===== src/rtl/dcj11_pkg.sv =====
// rtl/dcj11_pkg.sv - DCJ11 bus codes, state enum and AIO decode helpers
package dcj11_pkg;

  // AIO codes
  localparam logic [3:0] NIO           = 4'b1111;
  localparam logic [3:0] GP_READ       = 4'b1110;
  localparam logic [3:0] INTERRUPT_ACK = 4'b1101;
  localparam logic [3:0] REQEST_READ   = 4'b1100;
  localparam logic [3:0] RMW_NOLOCK    = 4'b1011;
  localparam logic [3:0] RMW_BUSLOCK   = 4'b1010;
  localparam logic [3:0] DATA_READ     = 4'b1001;
  localparam logic [3:0] DEMAND_READ   = 4'b1000;
  localparam logic [3:0] GP_WRITE      = 4'b0101;
  localparam logic [3:0] BYTE_WRITE    = 4'b0011;
  localparam logic [3:0] WORD_WRITE    = 4'b0001;

  // Bank select
  localparam logic [1:0] BS_MEM = 2'b00;
  localparam logic [1:0] BS_SYS = 2'b01;
  localparam logic [1:0] BS_EXT = 2'b10;
  localparam logic [1:0] BS_INT = 2'b11;

  // General-purpose codes carried on DAL<7:0>
  localparam logic [7:0] POWER_UP0 = 8'o000;
  localparam logic [7:0] POWER_UP2 = 8'o002;

  typedef enum logic [2:0] {
    ST_IDLE,
    ST_ADDR,
    ST_ALE,
    ST_STRB,
    ST_SCTL,
    ST_END
  } bus_state_e;

  // Everything the master drives onto the bus, registered as one word
  typedef struct packed {
    logic [3:0]  aio;
    logic [1:0]  bs;
    logic [5:0]  dal_hi;
    logic [15:0] dal_lo;
    logic        dal_oe;
    logic        ale_n;
    logic        strb_n;
    logic        bufctl_n;
    logic        sctl_n;
  } bus_drive_t;

  localparam bus_drive_t BUS_IDLE = '{
    aio: NIO, bs: 2'b00, dal_hi: 6'd0, dal_lo: 16'd0, dal_oe: 1'b0,
    ale_n: 1'b1, strb_n: 1'b1, bufctl_n: 1'b1, sctl_n: 1'b1
  };

  function automatic logic is_read(input logic [3:0] code);
    case (code)
      GP_READ, INTERRUPT_ACK, REQEST_READ, RMW_NOLOCK,
      RMW_BUSLOCK, DATA_READ, DEMAND_READ: is_read = 1'b1;
      default:                             is_read = 1'b0;
    endcase
  endfunction

  function automatic logic is_write(input logic [3:0] code);
    case (code)
      GP_WRITE, BYTE_WRITE, WORD_WRITE: is_write = 1'b1;
      default:                          is_write = 1'b0;
    endcase
  endfunction

  function automatic logic is_gp(input logic [3:0] code);
    is_gp = (code == GP_READ) || (code == GP_WRITE);
  endfunction

endpackage


===== src/rtl/dcj11_bus_master_if.sv =====
// rtl/dcj11_bus_master_if.sv - J11 external bus signal bundle
interface dcj11_bus_master_if;
  logic [3:0]  aio;
  logic [1:0]  bs;
  logic [5:0]  dal_hi;
  logic [15:0] dal_lo_out;
  logic        dal_lo_oe;
  logic [15:0] dal_lo_in;
  logic        ale_n;
  logic        strb_n;
  logic        bufctl_n;
  logic        sctl_n;
  logic        nxm_n;

  modport master (
    output aio, bs, dal_hi, dal_lo_out, dal_lo_oe,
    output ale_n, strb_n, bufctl_n, sctl_n,
    input  dal_lo_in, nxm_n
  );

  modport slave (
    input  aio, bs, dal_hi, dal_lo_out, dal_lo_oe,
    input  ale_n, strb_n, bufctl_n, sctl_n,
    output dal_lo_in, nxm_n
  );
endinterface


===== src/rtl/dcj11_bus_master.sv =====
// rtl/dcj11_bus_master.sv - DCJ11 bus-cycle initiator
module dcj11_bus_master
  import dcj11_pkg::*;
#(
  parameter int ADDR_CYC = 2,
  parameter int ALE_CYC  = 2,
  parameter int STRB_CYC = 3,
  parameter int SCTL_CYC = 3,
  parameter int REC_CYC  = 1
) (
  input  logic               clk,
  input  logic               rst_n,
  input  logic               req_valid,
  output logic               req_ready,
  input  logic [3:0]         req_aio,
  input  logic [1:0]         req_bs,
  input  logic [21:0]        req_addr,
  input  logic [15:0]        req_wdata,
  output logic               rsp_valid,
  output logic [15:0]        rsp_rdata,
  output logic               rsp_nxm,
  dcj11_bus_master_if.master bus
);

  localparam logic [3:0] ADDR_LOAD = 4'(ADDR_CYC - 1);
  localparam logic [3:0] ALE_LOAD  = 4'(ALE_CYC - 1);
  localparam logic [3:0] STRB_LOAD = 4'(STRB_CYC - 1);
  localparam logic [3:0] SCTL_LOAD = 4'(SCTL_CYC - 1);
  localparam logic [3:0] REC_LOAD  = 4'(REC_CYC - 1);

  bus_state_e  state_q, state_d;
  logic [3:0]  cnt_q, cnt_d;
  logic [3:0]  aio_q;
  logic [1:0]  bs_q;
  logic [21:0] addr_q;
  logic [15:0] wdata_q;
  bus_drive_t  drv_q, drv_d;
  logic        ready_d;
  logic        rsp_fire;
  logic        accept;
  logic [3:0]  c_aio;
  logic [1:0]  c_bs;
  logic [21:0] c_addr;
  logic [15:0] c_wdata;

  assign accept = (state_q == ST_IDLE) && req_valid;

  // Outputs are decoded from the next state, so the request being accepted
  // must be visible before it lands in the holding registers.
  assign c_aio   = accept ? req_aio   : aio_q;
  assign c_bs    = accept ? req_bs    : bs_q;
  assign c_addr  = accept ? req_addr  : addr_q;
  assign c_wdata = accept ? req_wdata : wdata_q;

  // Phase sequencing and next-cycle bus drive values
  always_comb begin
    state_d  = state_q;
    cnt_d    = cnt_q;
    rsp_fire = 1'b0;
    case (state_q)
      ST_IDLE: if (req_valid) begin
        state_d = ST_ADDR;
        cnt_d   = ADDR_LOAD;
      end
      ST_ADDR: if (cnt_q == 4'd0) begin
        state_d = ST_ALE;
        cnt_d   = ALE_LOAD;
      end else cnt_d = cnt_q - 4'd1;
      ST_ALE: if (cnt_q == 4'd0) begin
        if (is_read(aio_q) || is_write(aio_q)) begin
          state_d = ST_STRB;
          cnt_d   = STRB_LOAD;
        end else begin
          state_d  = ST_END;
          cnt_d    = REC_LOAD;
          rsp_fire = 1'b1;
        end
      end else cnt_d = cnt_q - 4'd1;
      ST_STRB: if (cnt_q == 4'd0) begin
        state_d = ST_SCTL;
        cnt_d   = SCTL_LOAD;
      end else cnt_d = cnt_q - 4'd1;
      ST_SCTL: if (cnt_q == 4'd0) begin
        state_d  = ST_END;
        cnt_d    = REC_LOAD;
        rsp_fire = 1'b1;
      end else cnt_d = cnt_q - 4'd1;
      ST_END: if (cnt_q == 4'd0) begin
        state_d = ST_IDLE;
        cnt_d   = 4'd0;
      end else cnt_d = cnt_q - 4'd1;
      default: state_d = ST_IDLE;
    endcase

    drv_d   = BUS_IDLE;
    ready_d = 1'b0;
    case (state_d)
      ST_IDLE: ready_d = 1'b1;
      ST_ADDR, ST_ALE: begin
        drv_d.aio    = c_aio;
        drv_d.bs     = c_bs;
        drv_d.dal_hi = c_addr[21:16];
        drv_d.dal_lo = is_gp(c_aio) ? {8'h00, c_addr[7:0]} : c_addr[15:0];
        drv_d.dal_oe = 1'b1;
        drv_d.ale_n  = (state_d != ST_ALE);
      end
      ST_STRB, ST_SCTL: begin
        drv_d.aio    = c_aio;
        drv_d.bs     = c_bs;
        drv_d.dal_hi = c_addr[21:16];
        drv_d.strb_n = 1'b0;
        drv_d.sctl_n = (state_d != ST_SCTL);
        if (is_write(c_aio)) begin
          drv_d.dal_lo = c_wdata;
          drv_d.dal_oe = 1'b1;
        end else begin
          drv_d.bufctl_n = 1'b0;
        end
      end
      ST_END: begin
        drv_d.aio    = c_aio;
        drv_d.bs     = c_bs;
        drv_d.dal_hi = c_addr[21:16];
      end
      default: ;
    endcase
  end

  // State, request holding registers, registered bus drive and response capture
  always_ff @(posedge clk or negedge rst_n) begin
    if (!rst_n) begin
      state_q   <= ST_IDLE;
      cnt_q     <= 4'd0;
      aio_q     <= NIO;
      bs_q      <= 2'b00;
      addr_q    <= 22'd0;
      wdata_q   <= 16'd0;
      drv_q     <= BUS_IDLE;
      req_ready <= 1'b1;
      rsp_valid <= 1'b0;
      rsp_rdata <= 16'd0;
      rsp_nxm   <= 1'b0;
    end else begin
      state_q   <= state_d;
      cnt_q     <= cnt_d;
      drv_q     <= drv_d;
      req_ready <= ready_d;
      rsp_valid <= rsp_fire;
      if (accept) begin
        aio_q   <= req_aio;
        bs_q    <= req_bs;
        addr_q  <= req_addr;
        wdata_q <= req_wdata;
      end
      if (rsp_fire) begin
        if (state_q == ST_SCTL) begin
          rsp_nxm   <= ~bus.nxm_n;
          rsp_rdata <= (is_read(aio_q) && bus.nxm_n) ? bus.dal_lo_in : 16'd0;
        end else begin
          rsp_nxm   <= 1'b0;
          rsp_rdata <= 16'd0;
        end
      end
    end
  end

  assign bus.aio        = drv_q.aio;
  assign bus.bs         = drv_q.bs;
  assign bus.dal_hi     = drv_q.dal_hi;
  assign bus.dal_lo_out = drv_q.dal_lo;
  assign bus.dal_lo_oe  = drv_q.dal_oe;
  assign bus.ale_n      = drv_q.ale_n;
  assign bus.strb_n     = drv_q.strb_n;
  assign bus.bufctl_n   = drv_q.bufctl_n;
  assign bus.sctl_n     = drv_q.sctl_n;

endmodule


===== src/flat_wrapper.sv =====
// flat-port wrapper written by rule: the top's interface ports become plain ports
module dcj11_bus_master_flat import dcj11_pkg::*;
#(
  parameter int ADDR_CYC = 2,
  parameter int ALE_CYC  = 2,
  parameter int STRB_CYC = 3,
  parameter int SCTL_CYC = 3,
  parameter int REC_CYC  = 1
)
  (clk, rst_n, req_valid, req_ready, req_aio, req_bs, req_addr, req_wdata, rsp_valid, rsp_rdata, rsp_nxm, bus_aio, bus_bs, bus_dal_hi, bus_dal_lo_out, bus_dal_lo_oe, bus_ale_n, bus_strb_n, bus_bufctl_n, bus_sctl_n, bus_dal_lo_in, bus_nxm_n);
  dcj11_bus_master_if bus_i ();
  input  logic clk;
  input  logic rst_n;
  input  logic req_valid;
  output logic req_ready;
  input  logic [3:0] req_aio;
  input  logic [1:0] req_bs;
  input  logic [21:0] req_addr;
  input  logic [15:0] req_wdata;
  output logic rsp_valid;
  output logic [15:0] rsp_rdata;
  output logic rsp_nxm;
  output wire logic [$bits(bus_i.aio)-1:0] bus_aio;
  output wire logic [$bits(bus_i.bs)-1:0] bus_bs;
  output wire logic [$bits(bus_i.dal_hi)-1:0] bus_dal_hi;
  output wire logic [$bits(bus_i.dal_lo_out)-1:0] bus_dal_lo_out;
  output wire logic [$bits(bus_i.dal_lo_oe)-1:0] bus_dal_lo_oe;
  output wire logic [$bits(bus_i.ale_n)-1:0] bus_ale_n;
  output wire logic [$bits(bus_i.strb_n)-1:0] bus_strb_n;
  output wire logic [$bits(bus_i.bufctl_n)-1:0] bus_bufctl_n;
  output wire logic [$bits(bus_i.sctl_n)-1:0] bus_sctl_n;
  input wire logic [$bits(bus_i.dal_lo_in)-1:0] bus_dal_lo_in;
  input wire logic [$bits(bus_i.nxm_n)-1:0] bus_nxm_n;
  assign bus_aio = bus_i.aio;
  assign bus_bs = bus_i.bs;
  assign bus_dal_hi = bus_i.dal_hi;
  assign bus_dal_lo_out = bus_i.dal_lo_out;
  assign bus_dal_lo_oe = bus_i.dal_lo_oe;
  assign bus_ale_n = bus_i.ale_n;
  assign bus_strb_n = bus_i.strb_n;
  assign bus_bufctl_n = bus_i.bufctl_n;
  assign bus_sctl_n = bus_i.sctl_n;
  assign bus_i.dal_lo_in = bus_dal_lo_in;
  assign bus_i.nxm_n = bus_nxm_n;
  dcj11_bus_master #(.ADDR_CYC(ADDR_CYC), .ALE_CYC(ALE_CYC), .STRB_CYC(STRB_CYC), .SCTL_CYC(SCTL_CYC), .REC_CYC(REC_CYC)) u_core (.clk(clk), .rst_n(rst_n), .req_valid(req_valid), .req_ready(req_ready), .req_aio(req_aio), .req_bs(req_bs), .req_addr(req_addr), .req_wdata(req_wdata), .rsp_valid(rsp_valid), .rsp_rdata(rsp_rdata), .rsp_nxm(rsp_nxm), .bus(bus_i));
endmodule

===== config.mk =====
export PLATFORM = ihp-sg13g2
export DESIGN_NAME = dcj11_bus_master_flat
export DESIGN_NICKNAME = d
export VERILOG_FILES = /design/src/rtl/dcj11_pkg.sv /design/src/rtl/dcj11_bus_master_if.sv /design/src/rtl/dcj11_bus_master.sv /design/src/flat_wrapper.sv
export SDC_FILE = /design/constraint.sdc
export NUM_CORES = 1
export LEC_CHECK = 0
export BUFFER_PORTS_ARGS = -buffer_cell sg13g2_buf_2
export CORE_MARGIN = 22
export CORE_UTILIZATION = 40
export DETAILED_ROUTE_END_ITERATION = 12
export HOLD_SLACK_MARGIN = 0.12
export SKIP_CTS_REPAIR_TIMING = 1
export SLEW_MARGIN = 20
export SYNTH_ARGS = -nofsm -noshare
export SYNTH_HDL_FRONTEND = slang
export SYNTH_SLANG_ARGS = --single-unit

===== constraint.sdc =====
create_clock -name clk -period 2.9 [get_ports clk]
set_input_delay 0.58 -clock clk [delete_from_list [all_inputs] [get_ports clk]]
set_output_delay 0.58 -clock clk [all_outputs]
set_load 0.01 [all_outputs]

==> metrics.txt, run 1 <==
Fin. Hold Viols 0; vias 3,153; startpoint types flop; max-fanout violation count 1; Storage cell area 5050 sq um; Clock Tree Buf Depth 2; most used cell, CP buf_1; n_taps 0; r2r setup slk 1220 ps; Synth Cell Area 7980 sq um; Min-Delay Path Class reg2reg; core area 19,700 sq um; hold-critical path depth 2; router iterations before antenna repair 4; Slew @ Worst Pin 383 ps; # rows 37; Top-Level Pins 116; Req. time, crit path 3070 ps; nets@finish 611; Initial Util 0.404; die area 34,300 sq um; max-slew violation count 0; via/cell ratio 5.69; root buf cell buf_8; fin crit period 1680 ps; Max FO, Critical Path 8; clock latency on the worst-skew pair 290 ps; synth warn 1; peak supply drop 7470 uV; register area share after synthesis 0.633; critical-path cell list buf_1 > nand2b_1 > a21oi_1 > o21ai_1 > buf_1 > buf_1 > buf_1 > nand2_1 > o21ai_1; Hold Path End u_core.rsp_rdata[0]; CP max stage cell o21ai_1; Max-Cap Viols 0; Synth Area per Inst 20.3 sq um; Crit Reg-Reg Startpoint u_core.state_q[2]; Syn Nets 457; footprint of the multi-input gates 2510 sq um; ANT cells 0; Fmax achieved 595 MHz; kind of critical path reg2reg; Synth cell types 29; Main synth FF type dfrbpq_1; cell with the most instances after synthesis dfrbpq_1; chip height 185 microns; post-route ant nets 0; Inst Count DP 528; initial antenna violation count 0; list of most frequent post-synthesis cells 103 x dfrbpq_1, 59 x nand2_1, 51 x o21ai_1; dpl hpwl 11.9 mm; iteration-0 DRC count of the detailed router 124; TritonCTS Sinks 103; total leakage power 682 nW; Crit. End Element flop; Wirelength per Cell 27.4 microns; Total Power 5.62 mW; buffers added on ports 115; dpl ws 982 ps; leading area contributor after synthesis dfrbpq_1; Layout area overhead 23.0%; CP peak stage delay 330 ps; CTS tree built; status complete, but fails checks; clk slew on worst S/H paths 30 ps; Final Non-Filler Cells 554; post-route clock period utilization 0.579; layout cell share with drive strength beyond 1 0.255; Synth area leaders dfrbpq_1 63%, mux2_1 7.5%, o21ai_1 5.8%; Worst R2R Path Depth 9; Fillers 1,138; Die W 185 microns; H-tree lvl count 4; placer congestion estimate 0.521; CTS Buf Count 17; Global Route Usage Sum 0.0613; R2R Path End u_core.rsp_rdata[14]; failing checks fanout limit; PnR worst setup slack 1220 ps; largest net degree at the start of global routing 17; #FFs+latches synth 103; first-pass GRT wire length 23.4 mm; Rel. slew slack 0.847; number of global-route vias before repair 3,422; setup tns final 0 ps; Hold Startpoint u_core.rsp_rdata[0]; final setup violating endpoints 0; pwr dens 573 nW/um^2; CP arrival 1850 ps; GRT overflow 0; synthesized instance count 393; DRT Wirelength 15.2 mm; clock skew 5.43 ps; top cell type's share of synthesized area 0.633; unrepaired setup endpoints after global routing no; DRC 0
==> cells in the final DEF, fill, tap and decap left out, types with 5 or more instances in the layout <==
cell type / n
nand2_1: 59
buf_2: 115
and2_1: 24
nor2b_1: 8
o21ai_1: 51
buf_16: 16
nor2_1: 9
mux2_1: 33
nand3_1: 17
dfrbpq_1: 103
inv_1: 29
nand2b_1: 5
buf_1: 42
a21oi_1: 14
==> routing by layer <==
layer / global-route usage / share of wire / up-vias / routed length, microns
Metal1: - / - / 1706 / -
Metal4: 0 / 0.0032 / 0 / 48
Metal3: 0.0902 / 0.41 / 16 / 6210
Metal5: 0 / 0 / - / 0
Metal2: 0.164 / 0.59 / 1431 / 8920
==> how the worst max path moves through the flow <==
| stage | start | end | slack (ps) | cells after the start |
|---|---|---|---|---|
| 3_5_place_dp | req_valid | u_core.bus.dal_lo_out[9] | 980 | 8 |
| 3_3_place_gp | req_valid | u_core.bus.dal_lo_out[15] | 1050 | 8 |
| 5_1_grt | u_core.state_q[2] | u_core.rsp_rdata[14] | 1050 | 9 |
| 4_1_cts | u_core.state_q[2] | u_core.rsp_rdata[14] | 1210 | 9 |
| 6_report | u_core.state_q[2] | u_core.rsp_rdata[14] | 1220 | 9 |
| 2_1_floorplan | req_valid | u_core.bus.dal_lo_out[0] | 1500 | 6 |
==> report_power, final <==
group | internal, mW | total (mW) | switching [mW]
combinational | 0.635 | 1.37 | 0.732
sequential | 2.84 | 3.00 | 0.166
clock | 0.834 | 1.25 | 0.416
==> metrics by stage <==
step	hold slack [ps]	instance area (sq um)	util
finish	283	9810	0.497
global route	298	9810	0.497
CTS	288	9810	0.497
detailed placement	279	9010	0.456
global placement	272	9010	0.456
floorplan	282	7980	-
==> logic make-up after synthesis <==
logic type             Yosys count  share of synthesized area
AND/OR/NAND/NOR                145                      0.158
AO/OA/AOI/OAI                   69                     0.0794
XOR/XNOR                         1                    0.00182
multiplexers                    33                     0.0751
buffers and inverters           42                     0.0532
flip-flops                     103                      0.633
==> cell type report <==
class | count | area share
clock buffers | 17 | 0.0764
clock inverters | 9 | 0.00500
inverters | 20 | 0.0111
multi-input cells | 248 | 0.256
flip-flops and latches | 103 | 0.515
repair buffers | 157 | 0.137
==> registers in the layout, indices dropped and copies added (netlist names) <==
register	cells
u_core.bus.dal_lo_out	16
u_core.addr_q	22
u_core.state_q	3
u_core.bus.bs	2
u_core.rsp_valid	1
u_core.bus.sctl_n	1
u_core.bus.bufctl_n	1
u_core.bus.aio	4
u_core.bs_q	2
u_core.rsp_nxm	1
u_core.cnt_q	4
u_core.bus.ale_n	1
u_core.bus.dal_hi	6
u_core.rsp_rdata	16
u_core.wdata_q	16
u_core.bus.dal_lo_oe	1
u_core.bus.strb_n	1
u_core.req_ready	1
u_core.aio_q	4
==> critical path: cells and delay by family (launching register included) <==
family,cells,cell delay [ps]
flops,1,240
buf+inv,4,710
compound gates,3,420
simple gates,2,200
Power figures use the tool's default switching activity.
==> run 2, diff against run 1 <==
==> constraint.sdc (replaced) <==
create_clock -name clk -period 1.7 [get_ports clk]
set_input_delay 0.34 -clock clk [delete_from_list [all_inputs] [get_ports clk]]
set_output_delay 0.34 -clock clk [all_outputs]
set_load 0.01 [all_outputs]
==> run 2 against run 1 <==
  * The flow still finishes with violations (fanout limit)
  * Sequential share of layout area is 0.99 points lower
  * Count of clock-buffer cells in the layout is the same
  * Non-clock buffer count up 18
  * Critical path depth fell by 1
  * Setup slack worse by 990 ps
  * Clock skew about the same
  * Power grew 72%
  * Die area stayed put
  * Cell area grew 2.0%
  * Critical path type unchanged
  * Highest routed layer unchanged
==> metrics.txt, run 2 (synthesis gave the netlist of run 1 again) <==
DRC 0; # rows 37; vias 3,263; Slew @ Worst Pin 409 ps; Min-Delay Path Class in2reg; CTS tree built; clock latency on the worst-skew pair 300 ps; r2r setup slk 230 ps; dpl ws 28.2 ps; layout cell share with drive strength beyond 1 0.264; iteration-0 DRC count of the detailed router 101; Worst R2R Path Depth 8; Hold Startpoint bus_nxm_n; Req. time, crit path 1870 ps; Global Route Usage Sum 0.0635; PnR worst setup slack 231 ps; WL Metal2 9.16 mm; CTS Buf Count 17; max-slew violation count 0; GRT overflow 0; root buf cell buf_8; total leakage power 681 nW; failing checks fanout limit; max-fanout violation count 1; Layout area overhead 25.4%; max reg flops 22; n_taps 0; Max-Cap Viols 0; post-route ant nets 0; Wirelength per Cell 27.4 microns; Hold Path End u_core.rsp_nxm; Metal4 WL post-DR 136 microns; Top-Level Pins 116; DRT Wirelength 15.7 mm; fin crit period 1470 ps; commonest non-fill, non-tap cell in the layout buf_2; Clock Tree Buf Depth 2; post-route clock period utilization 0.864; kind of critical path reg2reg; nets@finish 629; clk slew on worst S/H paths 30 ps; Fmax achieved 681 MHz; die area 34,300 sq um; Top reg by flops u_core.addr_q; initial antenna violation count 0; clock network power share 0.219; hold-critical path depth 2; peak supply drop 8650 uV; startpoint types flop; Max FO, Critical Path 8; setup tns final 0 ps; unrepaired setup endpoints after global routing no; H-tree lvl count 4; status complete, but fails checks; Storage cell area 5050 sq um; via/cell ratio 5.70; Top Metal Used Metal4; Combinational Power Share 0.252; commonest cells after routing, fill and taps aside 122 x buf_2, 103 x dfrbpq_1, 59 x nand2_1; pwr dens 969 nW/um^2; number of global-route vias before repair 3,467; router iterations before antenna repair 4; sequential cell fraction of total power 0.529; Int Pwr 7.42 mW; dpl hpwl 12.4 mm; largest net degree at the start of global routing 17; Die W 185 microns; CP arrival 1640 ps; Rel. slew slack 0.837; Crit Reg-Reg Startpoint u_core.state_q[2]; Fillers 1,096; wire length on Metal3 6.37 mm; final setup violating endpoints 0; buffers added on ports 115; TritonCTS Sinks 103; Crit. End Element flop; Total Power 9.68 mW; final core occ 0.507; placer congestion estimate 0.520; clock skew 5.90 ps; R2R Path End u_core.bus.dal_lo_out[14]; Initial Util 0.404; footprint of the multi-input gates 2510 sq um; chip height 185 microns; core area 19,700 sq um; ANT cells 0; Switching Fraction 0.234; Fin. Hold Viols 0; NetSw 2.27 mW; Hold WS 197 ps; first-pass GRT wire length 24.0 mm
[run 2: changes by cell type in the layout (fill, tap and decap cells not counted), sizes merged]
cell / change
buf: +18
[run 2: worst max path at each step]
stage                            from                         to  slack [ps]  cells after the start
floorplan                   req_valid   u_core.bus.dal_lo_out[0]         540                      6
global placement            req_valid   u_core.bus.dal_lo_out[8]         270                      8
detailed placement          req_valid  u_core.bus.dal_lo_out[14]          30                      9
CTS                 u_core.state_q[2]       u_core.rsp_rdata[11]         140                      8
global route        u_core.state_q[2]  u_core.bus.dal_lo_out[14]         100                      8
finish              u_core.state_q[2]  u_core.bus.dal_lo_out[14]         230                      8
[run 2: critical path: stages, from the launching register on]
cell and delay [ps]:
dfrbpq_1 250, nor2_2 130, and2_1 180, buf_2 150
buf_8 90, buf_1 200, mux2_1 230, nand3_1 50
o21ai_1 60
[run 2: power groups by stage]
stage / Clock, mW / Combinational (mW) / Sequential, mW
after floorplan: 0 / 1.56 / 5.16
after detailed placement: 0 / 2.48 / 5.15
after CTS: 2.17 / 2.49 / 5.13
final: 2.12 / 2.44 / 5.12
after global routing: 2.25 / 2.74 / 5.19
after global placement: 0 / 2.41 / 5.15
[run 2: per-layer routing]
layer / up-vias / track usage
Metal1: 1740 / -
Metal2: 1495 / 0.172
Metal3: 28 / 0.0912
Metal4: 0 / 0
Metal5: - / 0
[run 2: final cells by class]
class / count / share of cell area
Sequential cell: 103 / 0.505
Multi-Input combinational cell: 248 / 0.251
Timing Repair Buffer: 175 / 0.154
Clock buffer: 17 / 0.0749
Inverter: 20 / 0.0109
Clock inverter: 9 / 0.00490
[run 2: stage by stage]
| step | instances | area, sq um |
|---|---|---|
| floorplan | 393 | 7980 |
| global placement | 541 | 9160 |
| detailed placement | 543 | 9180 |
| CTS | 569 | 9980 |
| global route | 572 | 10000 |
| finish | 572 | 10000 |
